### src/rtl/vigna_bus_arbiter.sv
// Merges the vigna core's instruction and data ports onto one valid/ready memory port.
// Round-robin on ties, grant held until completion, optional timeout answers stalled transfers.
module vigna_bus_arbiter #(
    parameter int unsigned TIMEOUT  = 256,
    parameter logic [31:0] ERR_DATA = 32'h0000_0013
) (
    input  logic        clk,
    input  logic        resetn,
    input  logic        i_valid,
    output logic        i_ready,
    input  logic [31:0] i_addr,
    output logic [31:0] i_rdata,
    input  logic        d_valid,
    output logic        d_ready,
    input  logic [31:0] d_addr,
    output logic [31:0] d_rdata,
    input  logic [31:0] d_wdata,
    input  logic [3:0]  d_wstrb,
    output logic        m_valid,
    input  logic        m_ready,
    input  logic [31:0] m_rdata,
    output logic [31:0] m_addr,
    output logic [31:0] m_wdata,
    output logic [3:0]  m_wstrb,
    output logic        bus_err,
    output logic [31:0] err_addr
);

    typedef enum logic [1:0] {IDLE, GNT_I, GNT_D} state_t;

    state_t      r_state;
    state_t      w_state_next;
    logic        r_last_d;        // 1 when the data port received the most recent grant
    logic        r_bus_err;
    logic [31:0] r_err_addr;
    logic        w_gnt_valid;
    logic        w_abort;
    logic        w_done;
    logic        w_pick_d;

    assign w_gnt_valid = ((r_state == GNT_I) & i_valid) | ((r_state == GNT_D) & d_valid);
    assign w_done      = w_gnt_valid & (m_ready | w_abort);
    assign w_pick_d    = d_valid & (~i_valid | ~r_last_d);

    generate
        if (TIMEOUT > 0) begin : g_timeout
            localparam int CW = $clog2(TIMEOUT + 1);
            localparam logic [CW-1:0] LAST = CW'(TIMEOUT - 1);
            localparam logic [CW-1:0] SAT  = CW'(TIMEOUT);
            logic [CW-1:0] r_cnt;

            always_ff @(posedge clk or negedge resetn) begin
                if (!resetn) begin
                    r_cnt <= '0;
                end else if (r_state == IDLE) begin
                    r_cnt <= '0;
                end else if (!m_ready && r_cnt != SAT) begin
                    r_cnt <= r_cnt + 1'b1;
                end
            end

            assign w_abort = w_gnt_valid & ~m_ready & (r_cnt == LAST);
        end else begin : g_no_timeout
            assign w_abort = 1'b0;
        end
    endgenerate

    always_ff @(posedge clk or negedge resetn) begin
        if (!resetn) begin
            r_state <= IDLE;
        end else begin
            r_state <= w_state_next;
        end
    end

    always_comb begin
        w_state_next = r_state;
        case (r_state)
            IDLE:    if (i_valid | d_valid) w_state_next = w_pick_d ? GNT_D : GNT_I;
            GNT_I:   if (!i_valid || w_done) w_state_next = IDLE;
            GNT_D:   if (!d_valid || w_done) w_state_next = IDLE;
            default: w_state_next = IDLE;
        endcase
    end

    always_comb begin
        m_valid = 1'b0;
        m_addr  = 32'h0;
        m_wdata = 32'h0;
        m_wstrb = 4'b0;
        i_ready = 1'b0;
        i_rdata = 32'h0;
        d_ready = 1'b0;
        d_rdata = 32'h0;
        case (r_state)
            GNT_I: begin
                m_valid = i_valid;
                m_addr  = i_addr;
                i_ready = w_done;
                i_rdata = m_ready ? m_rdata : (w_abort ? ERR_DATA : 32'h0);
            end
            GNT_D: begin
                m_valid = d_valid;
                m_addr  = d_addr;
                m_wdata = d_wdata;
                m_wstrb = d_wstrb;
                d_ready = w_done;
                d_rdata = m_ready ? m_rdata : (w_abort ? ERR_DATA : 32'h0);
            end
            default: ;
        endcase
    end

    always_ff @(posedge clk or negedge resetn) begin
        if (!resetn) begin
            r_last_d   <= 1'b0;
            r_bus_err  <= 1'b0;
            r_err_addr <= 32'h0;
        end else begin
            if (r_state == IDLE && (i_valid || d_valid)) begin
                r_last_d <= w_pick_d;
            end
            r_bus_err <= w_abort;
            if (w_abort) begin
                r_err_addr <= m_addr;
            end
        end
    end

    assign bus_err  = r_bus_err;
    assign err_addr = r_err_addr;

endmodule
### config.mk
export PLATFORM = asap7
export DESIGN_NAME = vigna_bus_arbiter
export DESIGN_NICKNAME = d
export VERILOG_FILES = /design/src/rtl/vigna_bus_arbiter.sv
export SDC_FILE = /design/constraint.sdc
export NUM_CORES = 1
export LEC_CHECK = 0
export ABC_AREA = 1
export BUFFER_PORTS_ARGS = -buffer_cell BUFx2_ASAP7_75t_R
export CAP_MARGIN = 30
export CORE_UTILIZATION = 43
export CORNER = BC
export CTS_BUF_LIST = BUFx16f_ASAP7_75t_R
export DETAILED_ROUTE_END_ITERATION = 12
export PLACE_DENSITY = 0.82
export SLEW_MARGIN = 40
export SYNTH_ARGS = -nofsm -noshare
export SYNTH_HDL_FRONTEND = slang
export SYNTH_SLANG_ARGS = --single-unit
### constraint.sdc
# times in ps, capacitances in fF
create_clock -name clk -period 280 [get_ports clk]
set_input_delay 56 -clock clk [delete_from_list [all_inputs] [get_ports clk]]
set_output_delay 56 -clock clk [all_outputs]
set_load 1 [all_outputs]
# [Yosys cells after proc, flatten, opt, wreduce, memory -nomap -nowiden]
# Cells that the tools add are included.
[word_totals] register_bits=45 output_inout_bits=168 inputBits=137 wordCells=54
[op_classes] muxes=17 bitwise=13 addsub=1 reduce_logical=11 eq_ne=7
[ops] operator="$mux 32" count=4
[ops] operator="$pmux 32 s2" count=1
[ops] operator="$mux 9" count=2
[ops] operator="$add 9x1->9 const B" count=1
[ops] operator="$eq 9x8->1 const B" count=1
[ops] operator="$ne 9x9->1 const B" count=1
[ops] operator="$mux 2" count=4
[ops] operator="$and 1x1->1" count=6
[ops] operator="$ne 2x1->1 const B" count=3
[ops] operator="$pmux 2 s3" count=1
[ops] operator="$mux 5" count=1
[ops] operator="$mux 4" count=1
[ops] operator="$or 1x1->1" count=4
[ops] operator="$logic_not 1->1" count=3
[ops] operator="$logic_or 1x1->1" count=3
[ops] operator="$not 1->1" count=3
[ops] operator="$reduce_and 3->1" count=1
[ops] operator="$eq 2x1->1 const B" count=1
[ops] operator="$eq 2x2->1 const B" count=1
[ops] operator="$logic_and 1x1->1" count=2
[ops] operator="$logic_not 2->1" count=1
[ops] operator="$mux 1" count=2
[ops] operator="$pmux 1 s2" count=1
[ops] operator="$reduce_bool 2->1" count=1

# [Logic depth before layout (Yosys ltp)]
[logic_depth] ltp_word=10 depth_mapped=10

# [Least setup slack after synthesis]
# OpenSTA, ideal clock, no wires.
[synth_path] kind="register to output" from="reg g_timeout.r_cnt[0]" to="out d_rdata[0]" n_path_buf=1 required_time_ps=224.0 arrival_ps=187.2 slack_ps=36.8 path_stages_with_launch=9 path_cell_list="DFFASRHQNx1 > NOR2x2 > NAND2x2 > NOR2x2 > NAND2x2 > INVx2 > NAND2x1 > BUFx2 > AOI21x1"
[synth_between] elab_chain_cells=5
[synth_rtl] element="start: declaration" line_no="50" rtl="logic [CW-1:0] r_cnt;"
[synth_rtl] element="start signal: assignment" line_no="58" rtl="r_cnt <= r_cnt + 1'b1;"
[synth_rtl] element="$eq 9x8->1" line_no="62" rtl="assign w_abort = w_gnt_valid & ~m_ready & (r_cnt == LAST);"
[synth_rtl] element="$and 1x1->1" line_no="62"
[synth_rtl] element="$mux 5" line_no="108" rtl="d_rdata = m_ready ? m_rdata : (w_abort ? ERR_DATA : 32'h0);"
[synth_rtl] element="$mux 32" line_no="108"
[synth_rtl] element="$mux 32" line_no="95" rtl="case (r_state)"
[synth_rtl] element="end: declaration" line_no="16" rtl="output logic [31:0] d_rdata,"
# Every way passes these cells.

# [Final worst setup path]
[layout_path] from="reg r_state[0]" to="out m_addr[26]"
[layout_between] elab_chain_cells=2 word_cells_on_any_way=3
[layout_rtl] element="start: declaration" line_no="31" rtl="state_t r_state;"
[layout_rtl] element="start signal: assignment" line_no="72" rtl="r_state <= w_state_next;"
[layout_rtl] element="$eq 2x2->1 / $eq 2x1->1 (equally long branches)" line_no="95"
[layout_rtl] element="$pmux 32 s2 (*)" line_no="95"
[layout_rtl] element="end: declaration" line_no="22" rtl="output logic [31:0] m_addr,"
# Mark *: on every way between the ends. The rest lies on a longest branch, timed or not.

==> results_dict.tcl <==
set metrics [dict create \
    status "finished, final reports clean" \
    grt_max_degree 62 \
    crit_required_ps 224 \
    clk_latency_ps 33 \
    areaGrowthSynthToFinish_pct 50.8 \
    min_period_ps 274 \
    p_comb_share_pct 67.3 \
    synthSimpleGateAreaFrac_pct 26.3 \
    startpoint_type "flip-flop" \
    io_pins 305 \
    synth_comb_area_leader "compound AO/OA/AOI/OAI gates" \
    crit_arrival_ps 218 \
    p_sw_mw 0.646 \
    report.final.setup_viol 0 \
    synth_compound_area_share_pct 27.7 \
    wl_per_cell_um 1.96 \
    antenna_left 0 \
    io_buffers 304 \
    fin_crit_sh_pct 97.8 \
    layout-drive-gt1-share_pct 44.7 \
    cts_tree "built" \
    synth_xor_area_share_pct 1.21 \
    gr-total-overflow 0 \
    dieArea_um2 172 \
    first_pass_iters 4 \
    synthAdderAreaFrac_pct 0 \
    cts_root_buf "BUFx16f" \
    mostFrequentLayoutCells "BUFx2 (304), AND3x1 (96), INVx1 (82), OAI21x1 (72)" \
    grt_pass1_vias 5431 \
    path_clk_slew_ps 11 \
    drc 0 \
    hold_slack_ps 40.6 \
    wl_um 1690 \
    end_kind "output pin" \
    dieHeight_um 13.1 \
    final_nets 917 \
    place_congestion 0.640 \
    powerDensity_nw_per_um2 17200 \
    dpl_worst_slack_ps 27.9 \
    p_leak_nw 44.8 \
    cts_sinks 45 \
    syn-cell-area_um2 53.2 \
    coreArea_um2 120 \
    htreeDepth 2 \
    seqPwrFrac_pct 13.8 \
    switching_share_pct 46.9 \
    skew_ps 3.41 \
    slew-limit-headroom_pct 51.7 \
    peakVddDrop_mv 8.61 \
    grtUsageTotal_pct 11.3 \
    cts_buffers 5 \
    path_max_fanout 42 \
    placed_area_um2 77.9 \
    final_common_cell "BUFx2" \
    fin_area_um2 80.2 \
    max_slew.worst_pin.slew_ps 155 \
    max_freq_mhz 3650 \
    dp_hpwl_um 1360 \
    yosysWarnings 1 \
    max-cap-violations 0 \
    diodes 0 \
    final_cells 860 \
    final_util_pct 67.1 \
    hold_viol 0 \
    power.internal_mw 0.732 \
    fin_ws_ps 6.05 \
    rows 40 \
    chipWidth_um 13.1 \
    min_path_type "reg2reg" \
    start_util_pct 44.5 \
    clkPwrFrac_pct 18.9 \
    critical_path_class "reg2out" \
    slew_violations 0 \
    cts_buffer_depth 2 \
    drtIter0Drc 111 \
    synthCells 446 \
    ys_seq_area_share_pct 32.1 \
    ys_ff_latch 45 \
    via_per_inst 6.67 \
    num_vias 5732 \
    avgSynthCellArea_um2 0.119 \
    ys_types 23 \
    grt_pass1_wl_um 2630 \
    dp_cells 847 \
]
==> cells by family (layout without fill, tap and decap cells) <==
| family | count (synthesis) | in the layout |
|---|---|---|
| other | 1 | 45 |
| and+or+nand+nor | 149 | 150 |
| xor gates and xnor gates | 4 | 4 |
| AOI/OAI and AO/OA | 123 | 123 |
| buffers and inverters | 124 | 413 |
| DFF | 45 | 45 |
==> area by class of cell <==
class                   instances  area [um^2]
flip-flops and latches         45         17.1
fillers                       647         39.4
tie cells                      45         1.97
well taps                      80         2.33
repair buffers                320         23.7
multi-input cells             277         29.5
clock inverters                 2        0.131
clock buffers                   5         1.60
inverters                      86         3.83
==> worst max-delay path, cell delays in order (launching register included) <==
cell and delay, ps:
DFFASRHQNx1 60, INVx2 15, NOR2x1 16, BUFx6f 23, AO22x1 36, BUFx2 16
==> layer usage <==
layer	vias to the layer above	wire length, um	GRT usage, %
M1	2096	-	-
M2	2916	556	23.9
M3	534	754	20.8
M4	180	231	5.56
M5	3	143	5.71
M6	3	0	0
M7	-	2	0
==> cell usage after synthesis <==
master | number | area (um^2)
AND3x1 | 96 | 8.40
INVx1 | 82 | 3.59
OAI21x1 | 72 | 8.40
DFFASRHQNx1 | 45 | 17.1
BUFx2 | 35 | 2.55
AO22x1 | 32 | 4.20
NAND2x1 | 23 | 2.01
AOI21x1 | 12 | 1.40
NOR2x1 | 12 | 1.05
NAND3x1 | 8 | 1.28
AND2x2 | 4 | 0.350
OA21x2 | 4 | 0.408
XOR2x2 | 4 | 0.642
INVx2 | 3 | 0.175
NOR2x2 | 3 | 0.437
AO21x1 | 2 | 0.175
BUFx3 | 2 | 0.175
NAND2x2 | 2 | 0.292
AOI211x1 | 1 | 0.175
BUFx6f | 1 | 0.146
INVx3 | 1 | 0.0729
NOR3x1 | 1 | 0.160
TIEHIx1 | 1 | 0.0437
==> path summary, 6_finish.rpt <==
path,start,slack [ps],to,depth (start not counted)
max,r_state[0],6,m_addr[26],5
min,r_last_d,41,r_last_d,1
max reg2reg,r_state[0],36,err_addr[24],7
min reg2reg,r_last_d,41,r_last_d,1
max in group asynchronous,resetn,198,g_timeout.r_cnt[3],1
min in group asynchronous,resetn,49,err_addr[19],1
==> power groups by stage <==
stage | Clock [mW] | Combinational [mW] | Sequential (mW)
after detailed placement | 0 | 0.907 | 0.194
after global placement | 0 | 0.892 | 0.193
after global routing | 0.270 | 0.970 | 0.191
after CTS | 0.262 | 0.915 | 0.193
after floorplan | 0 | 0.613 | 0.191
final | 0.260 | 0.928 | 0.190
==> through the flow <==
| stage | setup TNS (ps) | total power [mW] |
|---|---|---|
| detailed placement | 0 | 1.10 |
| floorplan | 0 | 0.804 |
| finish | 0 | 1.38 |
| global placement | 0 | 1.09 |
| CTS | 0 | 1.37 |
| global route | -1.99 | 1.43 |
==> state kept, by name, indices dropped and copies added, names as in the netlist <==
name,flops
bus_err,1
err_addr,32
g_timeout.r_cnt,9
r_last_d,1
r_state,2
==> what timing repair did <==
action	CTS	global route
cloned	1	0
endpoints found under the setup margin	6	10
hold endpoints to repair	0	0
pin swaps	1	1
hold buffers	0	0
setup buffers	0	5
gates resized for setup	1	0
(Power assumes the default switching activity.)
